`src/rtl/adc_meter_pkg.sv`:
```
// Shared constants and the crossing-detector state encoding for the ADC frequency meter.
package adc_meter_pkg;

    localparam int          MID_CODE = 128;
    localparam logic [19:0] DISP_MAX = 20'd999999;

    typedef enum logic [1:0] {
        ZC_UNKNOWN = 2'b00,
        ZC_LOW     = 2'b01,
        ZC_HIGH    = 2'b10
    } zc_state_t;

    // Increment that sticks at the largest value the display can show.
    function automatic logic [19:0] sat_inc(input logic [19:0] value);
        return (value >= DISP_MAX) ? DISP_MAX : value + 20'd1;
    endfunction

endpackage

```
`src/rtl/zero_cross_detect.sv`:
```
// Hysteresis crossing detector around mid-code; emits a one-cycle rise pulse on LOW->HIGH.
//
//   state      | meaning
//   -----------+------------------------------------------------------------
//   ZC_UNKNOWN | no sample outside the hysteresis band seen yet since reset
//   ZC_LOW     | last out-of-band sample was at or below MID_CODE-HYST
//   ZC_HIGH    | last out-of-band sample was at or above MID_CODE+HYST
module zero_cross_detect
    import adc_meter_pkg::*;
#(
    parameter int HYST = 8
) (
    input  logic       clk,
    input  logic       rst,
    input  logic [7:0] adc_data,
    input  logic       adc_valid,
    output logic       rise
);

    localparam logic [8:0] HIGH_TH = 9'(MID_CODE + HYST);
    localparam logic [8:0] LOW_TH  = 9'(MID_CODE - HYST);

    zc_state_t  state;
    logic       above;
    logic       below;

    assign above = ({1'b0, adc_data} >= HIGH_TH);
    assign below = ({1'b0, adc_data} <= LOW_TH);

    always_ff @(posedge clk or posedge rst) begin
        if (rst) begin
            state <= ZC_UNKNOWN;
            rise  <= 1'b0;
        end else begin
            rise <= 1'b0;
            if (adc_valid) begin
                case (state)
                    ZC_UNKNOWN: begin
                        // Entering HIGH from UNKNOWN is not a rising crossing.
                        if (above)
                            state <= ZC_HIGH;
                        else if (below)
                            state <= ZC_LOW;
                    end
                    ZC_LOW: begin
                        if (above) begin
                            state <= ZC_HIGH;
                            rise  <= 1'b1;
                        end
                    end
                    ZC_HIGH: begin
                        if (below)
                            state <= ZC_LOW;
                    end
                    default: state <= ZC_UNKNOWN;
                endcase
            end
        end
    end

endmodule

```
`src/rtl/adc_freq_meter.sv`:
```
// Gated frequency (and optional amplitude) meter for an ADC stream.
// Amplitude tracking and the KEY_STATE[4] display toggle exist only with ADC_FREQ_METER_AMP_EN.
module adc_freq_meter
    import adc_meter_pkg::*;
#(
    parameter int GATE_CYCLES = 50000000,
    parameter int HYST        = 8
) (
    input  logic        clk,
    input  logic        rst,
    input  logic [7:0]  adc_data,
    input  logic        adc_valid,
    input  logic [9:0]  KEY_STATE,
    output logic [19:0] number_on_digitron,
    output logic [5:0]  point_position,
    output logic        freq_update
);

    localparam int GW = (GATE_CYCLES > 1) ? $clog2(GATE_CYCLES) : 1;

    logic [GW-1:0] gate_cnt;
    logic          gate_last;
    logic          rise;
    logic [19:0]   edge_count;
    logic [19:0]   freq_reg;
    logic [19:0]   disp_src;
    logic          unused_key;

    zero_cross_detect #(
        .HYST      (HYST)
    ) u_zero_cross_detect (
        .clk       (clk),
        .rst       (rst),
        .adc_data  (adc_data),
        .adc_valid (adc_valid),
        .rise      (rise)
    );

    assign gate_last = (gate_cnt == GW'(GATE_CYCLES - 1));

    // A crossing on the last gate cycle belongs to the closing gate.
    always_ff @(posedge clk or posedge rst) begin
        if (rst) begin
            gate_cnt    <= '0;
            edge_count  <= '0;
            freq_reg    <= '0;
            freq_update <= 1'b0;
        end else begin
            freq_update <= gate_last;
            if (gate_last) begin
                gate_cnt   <= '0;
                freq_reg   <= rise ? sat_inc(edge_count) : edge_count;
                edge_count <= '0;
            end else begin
                gate_cnt <= gate_cnt + GW'(1);
                if (rise)
                    edge_count <= sat_inc(edge_count);
            end
        end
    end

`ifdef ADC_FREQ_METER_AMP_EN
    logic [7:0]  min_q;
    logic [7:0]  max_q;
    logic [7:0]  min_n;
    logic [7:0]  max_n;
    logic [19:0] amp_reg;
    logic        show_flag;
    logic        key_used;

    always_comb begin
        min_n = min_q;
        max_n = max_q;
        if (adc_valid) begin
            if (adc_data < min_q)
                min_n = adc_data;
            if (adc_data > max_q)
                max_n = adc_data;
        end
    end

    // An empty gate leaves min=255/max=0, which the max>=min test turns into 0.
    always_ff @(posedge clk or posedge rst) begin
        if (rst) begin
            min_q   <= 8'd255;
            max_q   <= 8'd0;
            amp_reg <= '0;
        end else if (gate_last) begin
            amp_reg <= (max_n >= min_n) ? {12'd0, 8'(max_n - min_n)} : 20'd0;
            min_q   <= 8'd255;
            max_q   <= 8'd0;
        end else begin
            min_q <= min_n;
            max_q <= max_n;
        end
    end

    always_ff @(posedge clk or posedge rst) begin
        if (rst) begin
            show_flag <= 1'b1;
            key_used  <= 1'b0;
        end else begin
            key_used <= KEY_STATE[4];
            if (KEY_STATE[4] && !key_used)
                show_flag <= ~show_flag;
        end
    end

    assign disp_src   = show_flag ? freq_reg : amp_reg;
    assign unused_key = ^{KEY_STATE[9:5], KEY_STATE[3:0]};
`else
    assign disp_src   = freq_reg;
    assign unused_key = ^KEY_STATE;
`endif

    always_ff @(posedge clk or posedge rst) begin
        if (rst) begin
            number_on_digitron <= '0;
            point_position     <= '0;
        end else begin
            number_on_digitron <= disp_src;
            point_position     <= 6'b000000;
        end
    end

endmodule

```
`config.mk`:
```
export PLATFORM = ihp-sg13g2
export DESIGN_NAME = adc_freq_meter
export DESIGN_NICKNAME = d
export VERILOG_FILES = /design/src/rtl/adc_meter_pkg.sv /design/src/rtl/zero_cross_detect.sv /design/src/rtl/adc_freq_meter.sv
export SDC_FILE = /design/constraint.sdc
export NUM_CORES = 1
export LEC_CHECK = 0
export BUFFER_PORTS_ARGS = -buffer_cell sg13g2_buf_1
export CAP_MARGIN = 20
export CORE_ASPECT_RATIO = 0.7
export CORE_MARGIN = 20
export CORE_UTILIZATION = 50
export DETAILED_ROUTE_END_ITERATION = 8
export PLACE_DENSITY_LB_ADDON = 0.25
export SLEW_MARGIN = 20
export SYNTH_ARGS = -nofsm -noshare
export SYNTH_HDL_FRONTEND = slang
export SYNTH_SLANG_ARGS = --single-unit
```
`constraint.sdc`:
```
create_clock -name clk -period 2.96 [get_ports clk]
set_input_delay 0.592 -clock clk [delete_from_list [all_inputs] [get_ports clk]]
set_output_delay 0.592 -clock clk [all_outputs]
set_load 0.05 [all_outputs]
```
Word level (Yosys, flattened, before mapping)
Index checks and enable logic that the tools add are counted.
{ "totals": {"regBits": 90, "output_inout_bits": 27, "word_cells": 29} }
{ "op_classes": {"add_sub_neg": 2, "magnitude_cmp": 3, "eq_ne": 4, "n_mux": 11, "reduce_logical": 2} }
{ "op_table": {"columns": ["op", "count"], "rows": [
  ["$mux W20", 3],
  ["$add A26 B1 Y26 const B", 1],
  ["$eq A26 B26 Y1 const B", 1],
  ["$mux W26", 1],
  ["$add A20 B1 Y20 const B", 1],
  ["$ge A20 B20 Y1 const B", 1],
  ["$ge A8 B8 Y1 const B", 1],
  ["$le A8 B7 Y1 const B", 1],
  ["$mux W2", 3],
  ["$pmux W2 S3", 1],
  ["$mux W1", 3],
  ["$eq A2 B1 Y1 const B", 1],
  ["$eq A2 B2 Y1 const B", 1],
  ["$logic_not A2 Y1", 1],
  ["$ne A2 B1 Y1 const B", 1],
  ["$reduce_and A2 Y1", 1]
]} }

Depth between registers and ports, before layout
Gate-level depths: netlist (run 1).
{ "depth": {"word_depth": 4, "ltp_mapped": 8, "ltp_nobuf": 6} }

By module
A second synthesis (run 1) with hierarchy kept.
{ "unflattened": {"cells_unflattened": 360, "area_unflattened_um2": 7114.1} }
{ "by_module_without_submodules": {"columns": ["module", "n_inst", "cells_each", "area_per_inst_um2", "seq_area_each_um2"], "rows": [
  ["adc_freq_meter", 1, 339, 6789.3, 4262.0],
  ["zero_cross_detect", 1, 21, 324.8, 147.0]
]} }

Worst setup path after synthesis (run 1)
OpenSTA, ideal clock, no wires.
{ "synth_path": {"path_kind": "reg2reg", "startpoint": "register gate_cnt[0]", "endpoint": "register edge_count[8]", "arrival_ns": 1.180, "setup_slack_ns": 1.659, "path_stages_with_launch": 9, "path_buffers": 2, "path_cell_list": "dfrbpq_1 -> nand4_1 -> nor4_2 -> nand4_1 -> buf_4 -> inv_8 -> or2_1 -> buf_8 -> nor2_1"} }
{ "synth_via": {"elab_chain_cells": 2} }
{ "synth_rtl": {"columns": ["item", "line", "text"], "rows": [
  ["from (decl)", "adc_freq_meter.sv:21", "logic [GW-1:0] gate_cnt;"],
  ["from (signal assigned)", "adc_freq_meter.sv:55", "gate_cnt <= gate_cnt + GW'(1);"],
  ["$eq A26 B26 Y1", "adc_freq_meter.sv:39", "assign gate_last = (gate_cnt == GW'(GATE_CYCLES - 1));"],
  ["$mux W20", "adc_freq_meter.sv:50", "if (gate_last) begin"],
  ["to (signal assigned)", "adc_freq_meter.sv:57", "edge_count <= sat_inc(edge_count);"],
  ["to (decl)", "adc_freq_meter.sv:24", "logic [19:0] edge_count;"]
]} }
No other way between the ends.
A chain may end at the register's enable or synchronous reset.

Final worst setup path (run 1)
{ "layout_path": {"startpoint": "register gate_cnt[1]", "endpoint": "register freq_reg[14], in the netlist disp_src[14]"} }
{ "layout_via": {"elab_chain_cells": 1} }
{ "layout_rtl": {"columns": ["item", "line", "text"], "rows": [
  ["$eq A26 B26 Y1", "adc_freq_meter.sv:39", null],
  ["to (signal assigned)", "adc_freq_meter.sv:52", "freq_reg <= rise ? sat_inc(edge_count) : edge_count;"],
  ["to (decl)", "adc_freq_meter.sv:25", "logic [19:0] freq_reg;"]
]} }
No other way between the ends.

==> metrics, run 1 <==
status=complete, but fails checks; failing checks=fanout limit; initial antenna violation count=0; Total Neg Setup Slack=0 ns; Starting Density=52.3%; CP Capture Type=register; Distinct cells, synth=32; DP HPWL=7390 um; maximum fanout along the worst path=8; RSZ-0062 raised after global routing=no; Required @ worst endpoint=3.12 ns; die area=25000 sq um; routed len/inst=24.5 um; drt drc=0; WHS Path Cells=0; FP Rows=25; end of the worst register-to-register path=disp_src[14]; peak supply drop=0.00956 V; first-pass GRT wire length=16400 um; Tightest Pin Transition=0.453 ns; Post-Synthesis Cells=342; cts bufs inserted=17; Critical Path Start Type=register; Leakage Power=382 nW; cts repair resizes=0; Worst R2R Setup Slack=0.99 ns; hold-fix buffers at CTS=0; FF-to-FF Start=gate_cnt[1]; part of the Yosys area used for sequential elements=63.6%; Slew headroom=81.9%; min-delay worst type=reg2reg; fin. max-slew vios=0; Worst EP arrival=2.13 ns; PD cells=370 nW/um^2; critical path class=reg2reg; port buffer count=31; number of global-route vias before repair=2756; n_diodes=0; TAP cells=0; Yosys reg bits=90; share of post-route cells with drive strength above 1=5.60%; pins over their fanout limit=1; Mean Syn Cell Area=20.3 sq um; Cell Area, Synth=6930 sq um; CTS Buffer Depth=2; Synth Flop Type=dfrbpq_1; chip height=138 um; clock latency on the worst-skew pair=0.29 ns; GRT Util Overall=5.69%; I/O pin count=48; core area=13200 sq um; DRT Pass-1 Iters=4; Final Cycle Share=66.6%; Final Critical Period=1.97 ns; Detailed Route Iter0 Violations=70; # Post-CTS Setup Buffers=0; Final Wtd Congestion=0.528; largest net degree at the start of global routing=17; clock tree from TritonCTS=built; root buf cell=buf_8; Max-Cap Viols=0; Yosys warning count=1; Hold Startpoint=disp_src[11]; grt total ovfl=0; vias per cell=6.22; CTS clk-pin slew, worst paths=0.03 ns; R2R depth=7; ANT nets after route=0; endpoints failing setup=0; via count=2557; Final Routed Wirelength=10100 um; nets=428; hold path endpoint=number_on_digitron[11]; Layout area overhead=15.2%; number of hold violations in the final report=0; CTS Sinks=90; max frequency=507 MHz; H-tree Lvls=4; Die X-Extent=181 um; tightest hold margin=0.203 ns; Clock Skews=0.00597 ns
-- cells by family after synthesis --
logic type,Yosys count,share of synthesized area [%]
simple gates,144,19.2
flops,90,63.6
compound gates,45,6.20
xor+xnor,34,7.12
buf+inv,28,3.69
other cells,1,0.105
-- registers in the layout, indices dropped and copies added, names as in the netlist --
name / cells
u_zero_cross_detect.rise: 1
gate_cnt: 26
disp_src: 20
freq_update: 1
edge_count: 20
u_zero_cross_detect.state: 2
number_on_digitron: 20
-- critical path, stage by stage, from the launching register on --
cell	delay (ns)
dfrbpq_1	0.22
nand4_1	0.32
nor4_2	0.29
nand4_1	0.36
buf_1	0.23
buf_1	0.17
buf_1	0.15
o21ai_1	0.11
-- final cells by class --
type,count,area [sq um]
fill,650,5270
clock buffer,17,749
clock inverter,6,32.7
inverter,14,88.9
timing repair buffer,55,399
sequential,90,4410
multi-input combinational,223,2260
tie,6,43.5
-- cell usage in the layout, fill, tap and decap left out, drive strengths merged --
master  netlist  final
dfrbpq       90     90
a21o          3      3
inv          14     20
and4          5      5
and2          4      4
and3          6      6
nor2         34     34
nor3          5      5
nor4          7      7
a221oi        1      1
a21oi        11     11
or2           2      2
nand4        17     17
o21ai        27     27
tielo         1      6
xnor2        18     18
buf          14     72
a22oi         3      3
nand3        18     18
nand2b        6      6
or4           1      1
nor2b         2      2
or3           3      3
nand2        34     34
xor2         16     16
-- routing by layer --
layer | global-route usage, % | up-vias | wire length (um)
Metal1 | - | 1366 | -
Metal2 | 12.7 | 1183 | 4920
Metal3 | 10.3 | 8 | 5080
Metal4 | 0 | 0 | 89
Metal5 | 0 | - | 0
-- cell usage after synthesis (all sizes together) (3+ instances only) --
master,instances,area (sq um)
a21o,3,38.1
a21oi,11,99.8
a22oi,3,32.5
and2,4,36.3
and3,6,76.2
and4,5,72.6
buf,14,167
dfrbpq,90,4410
inv,14,88.9
nand2,34,247
nand2b,6,59.9
nand3,18,163
nand4,17,185
nor2,34,247
nor3,5,59.9
nor4,7,98.0
o21ai,27,245
or3,3,38.1
xnor2,18,261
xor2,16,232
-- worst max-delay path by stage --
| stage | from | end | slack (ns) | depth (start not counted) |
|---|---|---|---|---|
| 2_1_floorplan | rst | disp_src[0] | 0.61 | 1 |
| 3_3_place_gp | gate_cnt[0] | disp_src[14] | 1.02 | 7 |
| 3_5_place_dp | gate_cnt[1] | disp_src[14] | 0.98 | 7 |
| 4_1_cts | gate_cnt[1] | disp_src[14] | 0.99 | 7 |
| 5_1_grt | gate_cnt[1] | disp_src[0] | 0.83 | 8 |
| 6_report | gate_cnt[1] | disp_src[14] | 0.99 | 7 |
-- power by group --
group,switching (mW),internal [mW]
sequential,0.0227,1.68
combinational,0.0462,0.0238
clock,0.359,0.814
-- through the flow --
stage          setup slack (ns)  std cells  utilization (%)  instance area, sq um  power, mW
6_report                  0.988        411             60.2                  7980       2.95
5_1_grt                   0.825        411             60.2                  7980       3.02
4_1_cts                   0.988        411             60.2                  7980       2.97
3_5_place_dp              0.985        388             54.3                  7200       1.79
3_3_place_gp               1.02        388             54.3                  7200       1.79
2_1_floorplan             0.605        347                -                  6970       1.77
Note: power is estimated with default switching activity, not from simulation.
==> run 2: changes to the inputs <==
==> constraint.sdc (replaced) <==
create_clock -name clk -period 1.7 [get_ports clk]
set_input_delay 0.34 -clock clk [delete_from_list [all_inputs] [get_ports clk]]
set_output_delay 0.34 -clock clk [all_outputs]
set_load 0.05 [all_outputs]
==> run 2 against run 1 <==
Net effect: the flow still finishes with violations (fanout limit); count of clock-buffer cells in the layout is the same; sequential share of layout area shrank 0.61 points; maximum frequency grew 29%; clock power grew 75%; hold slack lost 0.00099 ns; register-to-register slack lost 0.81 ns; setup slack lost 0.81 ns; non-clock buffer count grew 10; first-iteration DRC count grew 89%; critical path type unchanged; critical endpoint is now disp_src[15]; largest cell class unchanged; largest power group unchanged; highest routed layer is now Metal5.
==> metrics, run 2 (synthesis gave the netlist of run 1 again) <==
status=complete, but fails checks; failing checks=fanout limit; Hold Startpoint=disp_src[5]; max frequency=655 MHz (+29%); grt total ovfl=0 (unchanged); CP max-delay cell=dfrbpq_1; die area=25000 sq um (unchanged); DP HPWL=7700 um (+4.2%); Required @ worst endpoint=1.88 ns (-1.24 ns); GRT Util Overall=5.88% (+0.19 points); I/O pin count=48 (unchanged); R2R depth=6 (-1); Worst R2R Setup Slack=0.17 ns (-0.81 ns); Worst EP arrival=1.71 ns (-0.42 ns); cts repair resizes=0 (unchanged); clock latency on the worst-skew pair=0.30 ns (about the same); Layout Utilization=60.9% (+0.67 points); PD cells=638 nW/um^2 (+73%); largest net degree at the start of global routing=17 (unchanged); Final Wtd Congestion=0.540 (+2.2%); CP Capture Type=register; Die X-Extent=181 um (unchanged); hold path endpoint=number_on_digitron[5]; root buf cell=buf_8; CTS Sinks=90 (unchanged); WHS Path Cells=0 (unchanged); FP Rows=25 (unchanged); Final Critical Period=1.53 ns (-0.445 ns); n_diodes=0 (unchanged); FF-to-FF Start=gate_cnt[12]; endpoints failing setup=0 (unchanged); ANT nets after route=0 (unchanged); critical path class=reg2reg; Final Cycle Share=89.8% (+23 points); Setup crit start=gate_cnt[12]; peak supply drop=0.00924 V (-3.4%); share of post-route cells with drive strength above 1=6.89% (+1.3 points); Largest register FFs=26 (unchanged); routed len/inst=24.5 um (-0.24%); first-pass GRT wire length=16900 um (+3.1%); most frequent cells in the layout=dfrbpq_1, buf_1, nor2_1, nand2_1, o21ai_1; Metal4 routed wirelength=149 um (+67%); cells along the critical path=nand4_1, nor4_2, nand4_1, buf_1, buf_1, a21o_1; drt drc=0 (unchanged); most flop-heavy register=gate_cnt; Max-Cap Viols=0 (unchanged); multi-input logic area=2260 sq um (unchanged); CTS Buffer Depth=2 (unchanged); RSZ-0062 raised after global routing=no; vias per cell=6.13 (-1.4%); Tightest Pin Transition=0.442 ns (-0.0112 ns); cts bufs inserted=17 (unchanged); core area=13200 sq um (unchanged); Leakage Power=371 nW (-2.9%); Starting Density=52.3% (unchanged); H-tree Lvls=4 (unchanged); fin. max-slew vios=0 (unchanged); Layout area overhead=16.4%; pins over their fanout limit=1 (unchanged); chip height=138 um (unchanged); number of hold violations in the final report=0 (unchanged); clock tree from TritonCTS=built; Slew headroom=82.4% (+0.45 points); via count=2582 (+0.98%); end of the worst register-to-register path=disp_src[15]; most common cell after layout, fill and taps aside=dfrbpq_1; maximum fanout along the worst path=8 (unchanged); port buffer count=31 (unchanged); TAP cells=0 (unchanged); CTS clk-pin slew, worst paths=0.03 ns (about the same); DRT Pass-1 Iters=4 (unchanged); FILL cells=673 (+3.5%); Metal3 Wirelength=5100 um (+0.53%); Clock Skews=0.00681 ns (+0.000840 ns); nets=438 (+2.3%); number of global-route vias before repair=2775 (+0.69%); min-delay worst type=reg2reg; Detailed Route Iter0 Violations=132 (+89%); routed length on Metal2=5050 um (+2.6%); Max stage delay on crit path=0.23 ns (-0.13 ns); initial antenna violation count=0 (unchanged); FF/Latch Area=4410 sq um (unchanged); Critical Path Start Type=register; Total Neg Setup Slack=0 ns (unchanged); Final Routed Wirelength=10300 um (+2.2%)
## run 2: changes by cell type in the layout (fill, tap and decap cells not counted)
| cell | previous run | this run |
|---|---|---|
| buf_4 | 0 | 1 |
| inv_2 | 0 | 1 |
| buf_2 | 0 | 4 |
| buf_1 | 55 | 60 |
| inv_1 | 19 | 18 |
## run 2: per-stage QoR
step           std cells  hold slack, ns  worst slack (ns)  total power [mW]  cell area [sq um]
2_1_floorplan        347           0.193             0.367              3.08               6970
3_3_place_gp         397           0.195             0.159              3.12               7280
3_5_place_dp         397           0.196             0.122              3.13               7280
4_1_cts              420           0.198            0.0932              5.18               8060
5_1_grt              421           0.197            0.0246              5.27               8070
6_report             421           0.202             0.173              5.15               8070
## run 2: cell type report
type	instances	share of cell area, %
flip-flops and latches	90	54.6
multi-input cells	223	28.0
clock buffers	17	9.29
repair buffers	65	6.03
inverters	14	1.12
tie cells	6	0.540
clock inverters	6	0.405
## run 2: layer usage
metal / up-vias / part of all wire, % / global-route usage (%)
Metal5: - / 0.039 / 0
Metal4: 2 / 1.4 / 0.0542
Metal3: 25 / 50 / 10.5
Metal2: 1165 / 49 / 13.3
Metal1: 1390 / - / -
## run 2: worst max-delay path by stage
stage / slack [ns] / cells past startpoint / to
4_1_cts: 0.09 / 8 / disp_src[18]
3_3_place_gp: 0.16 / 8 / disp_src[7]
6_report: 0.17 / 6 / disp_src[15]
5_1_grt: 0.02 / 8 / disp_src[7]
3_5_place_dp: 0.12 / 8 / disp_src[18]
2_1_floorplan: 0.37 / 1 / disp_src[0]
## run 2: where the power goes
group	internal (mW)	switching, mW
Clock	1.42	0.629
Sequential	2.93	0.0408
Combinational	0.0432	0.0846
## run 2: worst max-delay path: cells and delay by family, from the launching register on
family,cells,cell delay [ns]
simple gates,3,0.63
buf+inv,2,0.40
flops,1,0.23
compound gates,1,0.15
## run 2: timing repair
| item | CTS | global route |
|---|---|---|
| hold endpoints to repair | 0 | 0 |
| setup endpoints to repair | 0 | 11 |
| hold buffers | 0 | 0 |
| setup buffers | 0 | 1 |
